[config.mk]
export PLATFORM = ihp-sg13g2
export DESIGN_NAME = logic_op_arbiter_flat
export DESIGN_NICKNAME = d
export VERILOG_FILES = /design/src/rtl/logic_op_pkg.sv /design/src/rtl/logic_op_arbiter_if.sv /design/src/rtl/logic_op_arbiter_logic_op.sv /design/src/rtl/logic_op_arbiter.sv /design/src/flat_wrapper.sv
export SDC_FILE = /design/constraint.sdc
export NUM_CORES = 1
export LEC_CHECK = 0
export BUFFER_PORTS_ARGS = -buffer_cell sg13g2_buf_2
export CAP_MARGIN = 20
export CELL_PAD_IN_SITES_DETAIL_PLACEMENT = 0
export CELL_PAD_IN_SITES_GLOBAL_PLACEMENT = 1
export CORE_MARGIN = 17
export CORE_UTILIZATION = 42
export CTS_CLUSTER_DIAMETER = 40
export DETAILED_ROUTE_END_ITERATION = 10
export PLACE_DENSITY = 0.82
export SYNTH_ARGS = -nofsm -noshare
export SYNTH_HDL_FRONTEND = slang
export SYNTH_HIERARCHICAL = 1
export SYNTH_SLANG_ARGS = --single-unit
export TNS_END_PERCENT = 1
[constraint.sdc]
create_clock -name clk -period 2.3 [get_ports clk]
set_input_delay 0.23 -clock clk [delete_from_list [all_inputs] [get_ports clk]]
set_output_delay 0.23 -clock clk [all_outputs]
set_load 0.1 [all_outputs]
[src/rtl/logic_op_pkg.sv]
// Shared encodings for the LogicOp arbiter and its client blocks.
// Holds the operation codes, the FSM state type and the fixed LogicOp width.
package logic_op_pkg;

    localparam int LOGIC_W = 4;

    localparam logic [1:0] OP_NOT = 2'd0;
    localparam logic [1:0] OP_AND = 2'd1;
    localparam logic [1:0] OP_OR  = 2'd2;
    localparam logic [1:0] OP_ILL = 2'd3;

    typedef enum logic [1:0] {
        IDLE = 2'd0,
        EXEC = 2'd1,
        RESP = 2'd2
    } state_t;

endpackage

[src/rtl/logic_op_arbiter_if.sv]
// One requester channel: a valid/ready request carrying operands and an op code,
// and a valid/ready response carrying the result. master = client, slave = arbiter.
interface logic_op_arbiter_if;
    import logic_op_pkg::*;

    logic               req_valid;
    logic               req_ready;
    logic [LOGIC_W-1:0] req_a;
    logic [LOGIC_W-1:0] req_b;
    logic [1:0]         req_op;
    logic               rsp_valid;
    logic               rsp_ready;
    logic [LOGIC_W-1:0] rsp_data;
    logic               rsp_err;

    modport master (
        output req_valid, req_a, req_b, req_op, rsp_ready,
        input  req_ready, rsp_valid, rsp_data, rsp_err
    );

    modport slave (
        input  req_valid, req_a, req_b, req_op, rsp_ready,
        output req_ready, rsp_valid, rsp_data, rsp_err
    );

endinterface

[src/rtl/logic_op_arbiter_logic_op.sv]
// LogicOp unit: logical NOT/AND/OR of two 4-bit operands, each result a 0/1 flag
// in bit 0 of a 4-bit word.
module logic_op_arbiter_logic_op (
    input  logic [3:0] in1,
    input  logic [3:0] in2,
    output logic [3:0] res1,
    output logic [3:0] res2,
    output logic [3:0] res3
);

    assign res1 = {3'b000, (in1 == 4'd0)};
    assign res2 = {3'b000, ((in1 != 4'd0) && (in2 != 4'd0))};
    assign res3 = {3'b000, ((in1 != 4'd0) || (in2 != 4'd0))};

endmodule

[src/rtl/logic_op_arbiter.sv]
// Round-robin arbiter sharing one LogicOp unit between two requesters, one op in flight.
//   state | meaning
//   IDLE  | waiting for a request; grant offered combinationally
//   EXEC  | latched operands drive LogicOp; result is registered
//   RESP  | rsp_valid to the tagged requester until it takes the result
module logic_op_arbiter
    import logic_op_pkg::*;
#(
    parameter int DATA_W  = LOGIC_W,
    parameter bit RR_INIT = 1'b0
) (
    input  logic               clk,
    input  logic               rst_n,
    logic_op_arbiter_if.slave  port0,
    logic_op_arbiter_if.slave  port1,
    output logic               busy
);

    state_t state, state_nxt;

    logic              ptr;
    logic              tag;
    logic              winner;
    logic              accept;
    logic              rsp_hs;
    logic [DATA_W-1:0] a_q;
    logic [DATA_W-1:0] b_q;
    logic [1:0]        op_q;
    logic [DATA_W-1:0] data_q;
    logic              err_q;
    logic [3:0]        res1, res2, res3;
    logic [DATA_W-1:0] result;
    logic              result_err;

    // Contention goes to ptr; a lone requester wins outright.
    always_comb begin
        if (port0.req_valid && port1.req_valid) winner = ptr;
        else                                    winner = port1.req_valid;
    end

    assign accept = rst_n && (state == IDLE) && (port0.req_valid || port1.req_valid);
    assign rsp_hs = (state == RESP) && (tag ? port1.rsp_ready : port0.rsp_ready);

    always_ff @(posedge clk) begin
        if (!rst_n) state <= IDLE;
        else        state <= state_nxt;
    end

    always_comb begin
        state_nxt = state;
        unique case (state)
            IDLE:    if (accept) state_nxt = EXEC;
            EXEC:    state_nxt = RESP;
            RESP:    if (rsp_hs) state_nxt = IDLE;
            default: state_nxt = IDLE;
        endcase
    end

    always_comb begin
        busy            = (state == EXEC) || (state == RESP);
        port0.req_ready = accept && !winner;
        port1.req_ready = accept && winner;
        port0.rsp_valid = (state == RESP) && !tag;
        port1.rsp_valid = (state == RESP) && tag;
        port0.rsp_data  = tag ? '0 : data_q;
        port1.rsp_data  = tag ? data_q : '0;
        port0.rsp_err   = !tag && err_q;
        port1.rsp_err   = tag && err_q;
    end

    logic_op_arbiter_logic_op u_logic_op (
        .in1  (a_q),
        .in2  (b_q),
        .res1 (res1),
        .res2 (res2),
        .res3 (res3)
    );

    always_comb begin
        result     = '0;
        result_err = 1'b0;
        unique case (op_q)
            OP_NOT:  result = res1;
            OP_AND:  result = res2;
            OP_OR:   result = res3;
            default: result_err = 1'b1;
        endcase
    end

    // data/err are zero outside RESP, so the unselected port always reads zero.
    always_ff @(posedge clk) begin
        if (!rst_n) begin
            ptr    <= RR_INIT;
            tag    <= 1'b0;
            a_q    <= '0;
            b_q    <= '0;
            op_q   <= OP_NOT;
            data_q <= '0;
            err_q  <= 1'b0;
        end else begin
            if (accept) begin
                a_q  <= winner ? port1.req_a  : port0.req_a;
                b_q  <= winner ? port1.req_b  : port0.req_b;
                op_q <= winner ? port1.req_op : port0.req_op;
                tag  <= winner;
                ptr  <= !winner;
            end
            if (state == EXEC) begin
                data_q <= result;
                err_q  <= result_err;
            end else if (rsp_hs) begin
                data_q <= '0;
                err_q  <= 1'b0;
            end
        end
    end

endmodule

[src/flat_wrapper.sv]
// flat-port wrapper written by rule: the top's interface ports become plain ports
module logic_op_arbiter_flat import logic_op_pkg::*;
#(
    parameter int DATA_W  = LOGIC_W,
    parameter bit RR_INIT = 1'b0
)
  (clk, rst_n, busy, port0_req_valid, port0_req_a, port0_req_b, port0_req_op, port0_rsp_ready, port0_req_ready, port0_rsp_valid, port0_rsp_data, port0_rsp_err, port1_req_valid, port1_req_a, port1_req_b, port1_req_op, port1_rsp_ready, port1_req_ready, port1_rsp_valid, port1_rsp_data, port1_rsp_err);
  logic_op_arbiter_if port0_i ();
  logic_op_arbiter_if port1_i ();
  input  logic clk;
  input  logic rst_n;
  output logic busy;
  input wire logic [$bits(port0_i.req_valid)-1:0] port0_req_valid;
  input wire logic [$bits(port0_i.req_a)-1:0] port0_req_a;
  input wire logic [$bits(port0_i.req_b)-1:0] port0_req_b;
  input wire logic [$bits(port0_i.req_op)-1:0] port0_req_op;
  input wire logic [$bits(port0_i.rsp_ready)-1:0] port0_rsp_ready;
  output wire logic [$bits(port0_i.req_ready)-1:0] port0_req_ready;
  output wire logic [$bits(port0_i.rsp_valid)-1:0] port0_rsp_valid;
  output wire logic [$bits(port0_i.rsp_data)-1:0] port0_rsp_data;
  output wire logic [$bits(port0_i.rsp_err)-1:0] port0_rsp_err;
  input wire logic [$bits(port1_i.req_valid)-1:0] port1_req_valid;
  input wire logic [$bits(port1_i.req_a)-1:0] port1_req_a;
  input wire logic [$bits(port1_i.req_b)-1:0] port1_req_b;
  input wire logic [$bits(port1_i.req_op)-1:0] port1_req_op;
  input wire logic [$bits(port1_i.rsp_ready)-1:0] port1_rsp_ready;
  output wire logic [$bits(port1_i.req_ready)-1:0] port1_req_ready;
  output wire logic [$bits(port1_i.rsp_valid)-1:0] port1_rsp_valid;
  output wire logic [$bits(port1_i.rsp_data)-1:0] port1_rsp_data;
  output wire logic [$bits(port1_i.rsp_err)-1:0] port1_rsp_err;
  assign port0_i.req_valid = port0_req_valid;
  assign port0_i.req_a = port0_req_a;
  assign port0_i.req_b = port0_req_b;
  assign port0_i.req_op = port0_req_op;
  assign port0_i.rsp_ready = port0_rsp_ready;
  assign port0_req_ready = port0_i.req_ready;
  assign port0_rsp_valid = port0_i.rsp_valid;
  assign port0_rsp_data = port0_i.rsp_data;
  assign port0_rsp_err = port0_i.rsp_err;
  assign port1_i.req_valid = port1_req_valid;
  assign port1_i.req_a = port1_req_a;
  assign port1_i.req_b = port1_req_b;
  assign port1_i.req_op = port1_req_op;
  assign port1_i.rsp_ready = port1_rsp_ready;
  assign port1_req_ready = port1_i.req_ready;
  assign port1_rsp_valid = port1_i.rsp_valid;
  assign port1_rsp_data = port1_i.rsp_data;
  assign port1_rsp_err = port1_i.rsp_err;
  logic_op_arbiter #(.DATA_W(DATA_W), .RR_INIT(RR_INIT)) u_core (.clk(clk), .rst_n(rst_n), .port0(port0_i), .port1(port1_i), .busy(busy));
endmodule
==> out/results.ini, run 1 <==
[outcome]
status = finished, final reports clean

[synth]
yosys_most_used_dff = dfrbpq_1
netlist.area_leader.share_pct = 44.8
netlist.top_cell.by_area = dfrbpq_1
netlist_area_mm2 = 0.00208
synth.most_common_cell = a21oi_1
synth.area.top_cells = dfrbpq_1 45%, a21oi_1 14%, nand2_1 7.0%
ys_top_cells_by_count = 31 x a21oi_1, 20 x nand2_1, 19 x dfrbpq_1
synth_seq_cells = 19
yosysWarnings = 5
avgSynthCellArea_um2 = 14.4
yosysUniqueCellTypes = 21
yosysSeqAreaShare_pct = 44.8
syn_inst = 144

[layout]
nFillCells = 293
drive_above_1_share_pct = 23.6
utilization_pct = 55.4
area_growth_pct = 26.3
n_antenna_cell = 0
regArea_um2 = 931
multi_input_area_um2 = 973
nets = 235

[worst_setup_path]
worstSetupStartpointType = register
cp.arrival_ps = 1170
worstPathRequired_ps = 2070
end_kind = output port
cp_max_fo = 6
worstSetupPathType = register to output port
reg2reg_slack_ps = 1170

[clock_network]
clock_latency_ps = 190
holdBufCountCts = 0
cts_tree = done
clockBufferDepth = 2
clock_sinks = 19
cts-buffers-inserted = 5
postCtsResizedCells = 0
clkTransAtPathRegs_ps = 40
cts_root_buffer = buf_4
h-tree-depth = 2
post-cts-setup-buffers = 0

[pwr]
leakagePower_nw = 140
pwr_density_cell_mw_per_mm2 = 306
max-vdd-ir-drop_uv = 2180

[die]
die_h_um = 104
rows = 18
start_util_pct = 43.9
dieArea_mm2 = 0.0109
core-area_mm2 = 0.00474
fp.dieW_um = 104
pin_count = 41
nWellTaps = 0

[sta]
rsz0062_at_grt = false
timing.hold.ws_ps = 210
fin_skew_ps = 3.29
post-route-period-util_pct = 61.0
clock.fmax_ghz = 0.713
setup_tns_ps = 0
worst_slew_pin_slew_ps = 244
hold_violations = 0
max_slew_margin_pct = 90.3
finalMaxSlewViolations = 0
drv_fanout = 0
post-route-min-period_ps = 1400
setup-violations-final = 0

[min_path]
hold_class = input port to register

[route]
first_pass_iters = 4
avgRoutedWirePerCell_um = 19.5
dr_total_vias = 1048
via_per_inst = 5.04
wl_um = 4060
detail_route.iter0.violations = 39
ant_nets = 0
drc_errors = 0

[job]
maxCapViolCount = 0

[global_route]
grt.total_usage_pct = 5.68
antenna_found_initial = 0
overflow = 0
grt_pass1_wl_um = 6720
grt_pass1_vias = 1119
grt_max_degree = 9

[place]
io_buffers = 40
place.gp.congestion = 0.511
dp.final_hpwl_um = 3420

## per-layer routing
layer   track usage, %  share of wire (%)  wire (um)
Metal2            15.1                 56       2270
Metal3            8.45                 44       1780
Metal4               0               0.17          7
Metal5               0                  0          0
## worst paths after layout
| kind | end | start | cells after the start |
|---|---|---|---|
| hold reg to reg | u_core/err_q$_SDFFE_PN0P_ | u_core/err_q$_SDFFE_PN0P_ | 2 |
| hold / removal | u_core/b_q[1]$_SDFFE_PN0P_ | port1_req_b[1] | 3 |
| setup / recovery | port1_req_ready | u_core/state[1]$_SDFFE_PN0P_ | 6 |
| setup reg to reg | u_core/a_q[2]$_SDFFE_PN0P_ | u_core/state[1]$_SDFFE_PN0P_ | 6 |
## layout by cell type, fill, tap and decap left out, types with 2 or more instances in the layout
cell,n
dfrbpq_1,19
o21ai_1,16
buf_1,8
buf_2,40
nand2b_1,7
nand3_1,2
inv_1,3
buf_4,5
nand2_1,20
nor4_2,2
and2_1,8
a21oi_1,31
tiehi,19
mux2_1,5
nor2_1,4
nor2b_1,7
tielo,9
## layout make-up
| type | count | area share, % |
|---|---|---|
| clock buffer | 5 | 2.77 |
| inverter | 3 | 0.692 |
| multi-input combinational | 104 | 37.1 |
| clock inverter | 1 | 0.207 |
| tie | 28 | 7.75 |
| timing repair buffer | 48 | 16.0 |
| sequential | 19 | 35.5 |
## worst max-delay path, stage by stage, from the launching register on
cell and delay [ps]:
dfrbpq_1 210, nor2_2 70, nand3_1 230, inv_2 110, nand2_1 90, inv_1 50, buf_2 210
## sequential cells by signal, summed over array words and instances (netlist names)
name           cells
u_core/a_q         4
u_core/b_q         4
u_core/data_q      4
u_core/op_q        2
u_core/state       2
u_core/err_q       1
u_core/ptr         1
u_core/tag         1
## where the power goes
part	switching, mW	internal, mW	total [mW]
combinational	0.102	0.0546	0.157
sequential	0.0133	0.482	0.495
clock	0.0707	0.0810	0.152
total	0.187	0.617	0.804
## cell families (layout without fill, tap and decap cells)
group | Yosys count | count (layout) | share of synthesized area (%)
AO/OA/AOI/OAI | 47 | 47 | 20.5
multiplexers | 5 | 5 | 4.37
flip-flops | 19 | 19 | 44.8
AND/OR/NAND/NOR | 52 | 52 | 21.9
other | 2 | 28 | 0.699
buffers and inverters | 19 | 57 | 7.69
## metrics by stage
stage	setup slack (ps)	cells	area, um^2	power (mW)
6_report	898	208	2620	0.804
5_1_grt	784	208	2620	0.839
4_1_cts	876	208	2620	0.810
3_5_place_dp	1000	202	2550	0.657
3_3_place_gp	1090	202	2550	0.654
2_1_floorplan	895	170	2270	0.621
No activity file was read; power rests on OpenSTA's default activity.
==> run 2: changes to the inputs <==
--- a/config.mk
+++ b/config.mk
@@ -10,10 +10,10 @@
 export CELL_PAD_IN_SITES_DETAIL_PLACEMENT = 0
 export CELL_PAD_IN_SITES_GLOBAL_PLACEMENT = 1
 export CORE_MARGIN = 17
-export CORE_UTILIZATION = 42
+export CORE_UTILIZATION = 39
 export CTS_CLUSTER_DIAMETER = 40
 export DETAILED_ROUTE_END_ITERATION = 10
-export PLACE_DENSITY = 0.82
+export PLACE_DENSITY = 0.76
 export SYNTH_ARGS = -nofsm -noshare
 export SYNTH_HDL_FRONTEND = slang
 export SYNTH_HIERARCHICAL = 1
==> constraint.sdc (replaced) <==
create_clock -name clk -period 1.45 [get_ports clk]
set_input_delay 0.145 -clock clk [delete_from_list [all_inputs] [get_ports clk]]
set_output_delay 0.145 -clock clk [all_outputs]
set_load 0.1 [all_outputs]
==> out/results.ini, run 2 (synthesized netlist as in run 1, its figures left out) <==
[die]
start_util_pct = 42.1  ; was 43.9%
core-area_mm2 = 0.00493  ; was 0.00474 mm^2
rows = 18  ; unchanged
nWellTaps = 0  ; unchanged
dieArea_mm2 = 0.0114  ; was 0.0109 mm^2
die_h_um = 107  ; was 104 um
fp.dieW_um = 107  ; was 104 um
pin_count = 41  ; unchanged

[clock_network]
clock_sinks = 19  ; unchanged
cts_root_buffer = buf_4  ; unchanged
clock_latency_ps = 190  ; about the same
h-tree-depth = 2  ; unchanged
clkTransAtPathRegs_ps = 40  ; about the same
cts_tree = done  ; unchanged
cts-buffers-inserted = 5  ; unchanged
postCtsResizedCells = 0  ; unchanged
holdBufCountCts = 0  ; unchanged
clockBufferDepth = 2  ; unchanged
post-cts-setup-buffers = 0  ; unchanged

[layout]
drive_above_1_share_pct = 23.4  ; was 23.6%
final_cells = 209  ; was 208
n_antenna_cell = 0  ; unchanged
final_common_cell = buf_2  ; unchanged
area_growth_pct = 26.6  ; was 26.3%
layout_common_cells = 40 x buf_2, 31 x a21oi_1, 20 x nand2_1, 19 x dfrbpq_1, 19 x tiehi  ; unchanged
nets = 236  ; was 235
top_regs = u_core/a_q (4), u_core/b_q (4), u_core/data_q (4)  ; unchanged

[place]
io_buffers = 40  ; unchanged
dp_cells = 203  ; was 202
dp.final_hpwl_um = 3270  ; was 3420 um
place.gp.congestion = 0.525  ; was 0.511

[global_route]
antenna_found_initial = 0  ; unchanged
grt_pass1_vias = 1082  ; was 1,119
grt_pass1_wl_um = 6260  ; was 6720 um
grt_max_degree = 9  ; unchanged
overflow = 0  ; unchanged
grt.total_usage_pct = 5.17  ; was 5.68%

[sta]
setup_tns_ps = 0  ; unchanged
worst_slew_pin_slew_ps = 218  ; was 244 ps
rsz0062_at_grt = false  ; unchanged
hold_violations = 0  ; unchanged
finalMaxSlewViolations = 0  ; unchanged
max_slew_margin_pct = 91.3  ; was 90.3%
post-route-period-util_pct = 86.0
clock.fmax_ghz = 0.802
post-route-min-period_ps = 1250
drv_fanout = 0  ; unchanged
setup-violations-final = 0  ; unchanged
fin_skew_ps = 2.57  ; was 3.29 ps

[min_path]
hold_class = input port to register  ; unchanged
hold-path-cell-count = 3  ; unchanged
hold_end = u_core/a_q[3]$_SDFFE_PN0P_  ; was u_core/b_q[1]$_SDFFE_PN0P_
hold_path_startpoint = port1_req_a[3]  ; was port1_req_b[1]

[worst_setup_path]
reg2reg_slack_ps = 400  ; was 1170 ps
reg2reg_to = u_core/b_q[3]$_SDFFE_PN0P_  ; was u_core/a_q[2]$_SDFFE_PN0P_
worstSetupPathType = register to output port  ; unchanged
worstSetupStartpointType = register  ; unchanged
cp_max_fo = 6  ; unchanged
reg2reg_depth = 6  ; unchanged
worst_r2r_startpoint = u_core/state[1]$_SDFFE_PN0P_  ; unchanged
cp.arrival_ps = 1100  ; was 1170 ps
end_kind = output port  ; unchanged
worstPathRequired_ps = 1310  ; was 2070 ps

[pwr]
p_int_uw = 980  ; was 617 uW
combPwrFrac_pct = 19.4  ; was 19.5%
max-vdd-ir-drop_uv = 2660  ; was 2180 uV
pwr_density_cell_mw_per_mm2 = 486  ; was 306 mW/mm^2
swShare_pct = 23.4  ; was 23.2%
p_clk_share_pct = 19.2  ; was 18.9%
seq_power_share_pct = 61.3  ; was 61.6%
leakagePower_nw = 149  ; was 140 nW
power_mw = 1.28  ; was 804 uW
p_switching_uw = 299  ; was 187 uW

[route]
drc_errors = 0  ; unchanged
via_per_inst = 4.85  ; was 5.04
ant_nets = 0  ; unchanged
dr_total_vias = 1014  ; was 1,048
wl_um = 3930  ; was 4060 um
detail_route.iter0.violations = 43  ; was 39
avgRoutedWirePerCell_um = 18.8  ; was 19.5 um
first_pass_iters = 4  ; unchanged

[outcome]
status = finished, final reports clean  ; unchanged

[job]
maxCapViolCount = 0  ; unchanged

## run 2: changes by cell type in the layout (fill, tap and decap cells not counted), sizes merged
cell  previous run  this run
buf             53        54
## run 2: through the flow
| step | setup WS, ps | utilization, % | cell area [um^2] | hold WS (ps) |
|---|---|---|---|---|
| after floorplan | 165 | - | 2270 | 232 |
| after global placement | 439 | 51.8 | 2550 | 290 |
| after detailed placement | 402 | 51.8 | 2550 | 296 |
| after CTS | 189 | 53.3 | 2630 | 114 |
| after global routing | 80.1 | 53.3 | 2630 | 107 |
| final | 202 | 53.3 | 2630 | 118 |
## run 2: worst max-delay path by stage
stage / start / endpoint / cells after the start
finish: u_core/state[1]$_SDFFE_PN0P_ / port1_req_ready / 6
global placement: u_core/state[1]$_SDFFE_PN0P_ / port1_req_ready / 6
CTS: u_core/state[1]$_SDFFE_PN0P_ / port1_req_ready / 6
floorplan: u_core/state[1]$_SDFFE_PN0P_ / port0_req_ready / 4
detailed placement: u_core/state[1]$_SDFFE_PN0P_ / port1_req_ready / 6
global route: u_core/state[1]$_SDFFE_PN0P_ / port1_req_ready / 6
## run 2: final cells by class
class | instances | area [um^2]
clock buffers | 5 | 72.6
clock inverters | 1 | 5.44
fillers | 315 | 2300
inverters | 3 | 18.1
multi-input cells | 104 | 973
flip-flops and latches | 19 | 931
tie cells | 28 | 203
repair buffers | 49 | 428
## run 2: layer usage
layer / up-vias / wire length [um] / part of all wire, % / GRT usage [%]
Metal1: 593 / - / - / -
Metal2: 409 / 2100 / 54 / 13.5
Metal3: 12 / 1790 / 46 / 7.89
Metal4: 0 / 31 / 0.79 / 0
Metal5: - / 0 / 0 / 0
## run 2: power by group through the flow
stage,Sequential [mW],Clock [mW],Combinational [mW]
after floorplan,0.786,0,0.199
after CTS,0.785,0.255,0.249
after global routing,0.788,0.281,0.273
after detailed placement,0.793,0,0.248
after global placement,0.792,0,0.247
final,0.784,0.246,0.248
## run 2: critical path, cell delays in order, from the launching register on
cell      delay (ps)
dfrbpq_1         210
nor2_2            70
nand3_1          180
inv_2            100
nand2_1           90
inv_1             50
buf_2            210
==> run 3: changes to the inputs <==
--- a/config.mk
+++ b/config.mk
@@ -10,10 +10,10 @@
 export CELL_PAD_IN_SITES_DETAIL_PLACEMENT = 0
 export CELL_PAD_IN_SITES_GLOBAL_PLACEMENT = 1
 export CORE_MARGIN = 17
-export CORE_UTILIZATION = 39
+export CORE_UTILIZATION = 30
 export CTS_CLUSTER_DIAMETER = 40
 export DETAILED_ROUTE_END_ITERATION = 10
-export PLACE_DENSITY = 0.76
+export PLACE_DENSITY = 0.6
 export SYNTH_ARGS = -nofsm -noshare
 export SYNTH_HDL_FRONTEND = slang
 export SYNTH_HIERARCHICAL = 1
==> out/results.ini, run 3 (synthesized netlist as in run 1, its figures left out) <==
[outcome]
status = finished, final reports clean  ; unchanged

[worst_setup_path]
cp_num_cells = 5  ; was 6
worstSetupPathType = register to output port  ; unchanged
end_kind = output port  ; unchanged
worstPathBufferInverterCount = 2  ; was 3
cp_max_fo = 7  ; was 6
worstPathRequired_ps = 1310  ; about the same
max_stage_delay_ps = 220  ; was 210 ps
crit_start = u_core/state[1]$_SDFFE_PN0P_  ; unchanged
reg2reg_to = u_core/a_q[1]$_SDFFE_PN0P_  ; was u_core/b_q[3]$_SDFFE_PN0P_
path_cells = nor2_2 -> nand3_1 -> buf_1 -> nor2_1 -> buf_2  ; was nor2_2 -> nand3_1 -> inv_2 -> nand2_1 -> inv_1 -> buf_2
cp_top_family = buffers and inverters  ; unchanged
worst_r2r_startpoint = u_core/state[1]$_SDFFE_PN0P_  ; unchanged
endpoint = port0_req_ready  ; was port1_req_ready
reg2reg_slack_ps = 390  ; was 400 ps
cpMaxStageDelayCell = buf_2  ; was dfrbpq_1
cp.arrival_ps = 1140  ; was 1100 ps
worstSetupStartpointType = register  ; unchanged
reg2reg_depth = 6  ; unchanged

[sta]
post-route-min-period_ps = 1280  ; was 1250 ps
drv_fanout = 0  ; unchanged
post-route-period-util_pct = 88.3  ; was 86.0%
worst_slew_pin_slew_ps = 219  ; was 218 ps
setup_tns_ps = 0  ; unchanged
fin_skew_ps = 3.22  ; was 2.57 ps
clock.fmax_ghz = 0.781  ; was 0.802 GHz
finalMaxSlewViolations = 0  ; unchanged
rsz0062_at_grt = false  ; unchanged
hold_violations = 0  ; unchanged
setup-violations-final = 0  ; unchanged
max_slew_margin_pct = 91.3  ; about the same

[route]
wl_metal4_um = 5  ; was 31 um
detail_route.iter0.violations = 56  ; was 43
wl_metal3_um = 2100  ; was 1790 um
wl_um = 4430  ; was 3930 um
highest_layer = Metal4  ; unchanged
via_per_inst = 5.06  ; was 4.85
avgRoutedWirePerCell_um = 21.2  ; was 18.8 um
ant_nets = 0  ; unchanged
first_pass_iters = 4  ; unchanged
wl_metal2_um = 2320  ; was 2100 um
dr_total_vias = 1058  ; was 1,014
drc_errors = 0  ; unchanged

[layout]
n_antenna_cell = 0  ; unchanged
layout_common_cells = 39 x buf_2, 31 x a21oi_1, 20 x nand2_1, 19 x dfrbpq_1, 19 x tiehi  ; was 40 x buf_2, 31 x a21oi_1, 20 x nand2_1, 19 x dfrbpq_1, 19 x tiehi
final_common_cell = buf_2  ; unchanged
nets = 236  ; unchanged
drive_above_1_share_pct = 23.4  ; unchanged
top_regs = u_core/a_q (4), u_core/b_q (4), u_core/data_q (4)  ; unchanged
area_growth_pct = 28.4  ; was 26.6%
finalInstanceArea_mm2 = 0.00267  ; was 0.00263 mm^2

[die]
nWellTaps = 0  ; unchanged
die_h_um = 117  ; was 107 um
core-area_mm2 = 0.00655  ; was 0.00493 mm^2
dieArea_mm2 = 0.0137  ; was 0.0114 mm^2
fp.dieW_um = 117  ; was 107 um
start_util_pct = 31.7  ; was 42.1%
rows = 21  ; was 18
pin_count = 41  ; unchanged

[global_route]
overflow = 0  ; unchanged
grt_max_degree = 9  ; unchanged
grt_pass1_vias = 1139  ; was 1,082
grt_pass1_wl_um = 7050  ; was 6260 um
antenna_found_initial = 0  ; unchanged
grt.total_usage_pct = 4.74  ; was 5.17%

[clock_network]
clock_sinks = 19  ; unchanged
postCtsResizedCells = 0  ; unchanged
cts-buffers-inserted = 5  ; unchanged
clockBufferDepth = 2  ; unchanged
clock_latency_ps = 190  ; about the same
h-tree-depth = 2  ; unchanged
cts_tree = done  ; unchanged
clkTransAtPathRegs_ps = 40  ; about the same
holdBufCountCts = 0  ; unchanged
post-cts-setup-buffers = 0  ; unchanged
cts_root_buffer = buf_4  ; unchanged

[pwr]
leakagePower_nw = 251  ; was 149 nW
p_clk_share_pct = 19.3  ; was 19.2%
max-vdd-ir-drop_uv = 3330  ; was 2660 uV
swShare_pct = 23.9  ; was 23.4%
p_switching_uw = 309  ; was 299 uW
p_int_uw = 984  ; was 980 uW
combPwrFrac_pct = 19.8  ; was 19.4%
seq_power_share_pct = 60.9  ; was 61.3%
pwr_density_cell_mw_per_mm2 = 485  ; was 486 mW/mm^2

[job]
maxCapViolCount = 0  ; unchanged

[min_path]
hold_class = input port to register  ; unchanged

[place]
place_area_mm2 = 0.00259  ; was 0.00255 mm^2
dp.final_hpwl_um = 3700  ; was 3270 um
io_buffers = 40  ; unchanged
place.gp.congestion = 0.524  ; was 0.525

run 3: changes by cell type in the layout (fill, tap and decap cells not counted):
cell / previous run / this run
buf_2: 40 / 39
buf_16: 0 / 1
run 3: final cells by class:
type,count,area (um^2)
Multi-Input combinational cell,104,973
Fill cell,443,3890
Tie cell,28,203
Sequential cell,19,931
Timing Repair Buffer,49,464
Clock inverter,1,5.44
Inverter,3,18.1
Clock buffer,5,72.6
run 3: routing by layer:
layer	GRT usage, %	vias to the layer above
Metal5	0	-
Metal4	0	0
Metal3	8.08	4
Metal2	11.3	459
Metal1	-	595
run 3: how the worst min path moves through the flow:
stage	startpoint	end	cells after the start
finish	port1_req_op[1]	u_core/op_q[1]$_SDFFE_PN0P_	3
detailed placement	u_core/err_q$_SDFFE_PN0P_	u_core/err_q$_SDFFE_PN0P_	2
global route	port1_req_op[1]	u_core/op_q[1]$_SDFFE_PN0P_	3
floorplan	rst_n	u_core/b_q[0]$_SDFFE_PN0P_	2
CTS	port1_req_op[1]	u_core/op_q[1]$_SDFFE_PN0P_	3
global placement	u_core/err_q$_SDFFE_PN0P_	u_core/err_q$_SDFFE_PN0P_	2
run 3: power by group through the flow:
stage / combinational (mW) / sequential, mW / clock [mW]
detailed placement: 0.257 / 0.796 / 0
global route: 0.282 / 0.791 / 0.280
floorplan: 0.199 / 0.786 / 0
finish: 0.256 / 0.787 / 0.250
CTS: 0.258 / 0.787 / 0.261
global placement: 0.255 / 0.794 / 0
run 3: stage by stage:
step | hold slack (ps) | power, mW | util, % | std cells | setup WS (ps)
after floorplan | 232 | 0.984 | - | 170 | 165
after global placement | 298 | 1.05 | 39.5 | 203 | 415
after detailed placement | 302 | 1.05 | 39.5 | 203 | 375
after CTS | 111 | 1.31 | 40.7 | 209 | 154
after global routing | 113 | 1.35 | 40.7 | 209 | 64.1
final | 121 | 1.29 | 40.7 | 209 | 169
run 3: worst reg2reg max path, stage by stage, from the launching register on:
cell and delay (ps):
dfrbpq_1 210, nor2_2 80, nand3_1 180, buf_1 180
buf_1 130, a21oi_1 90, a21oi_1 70
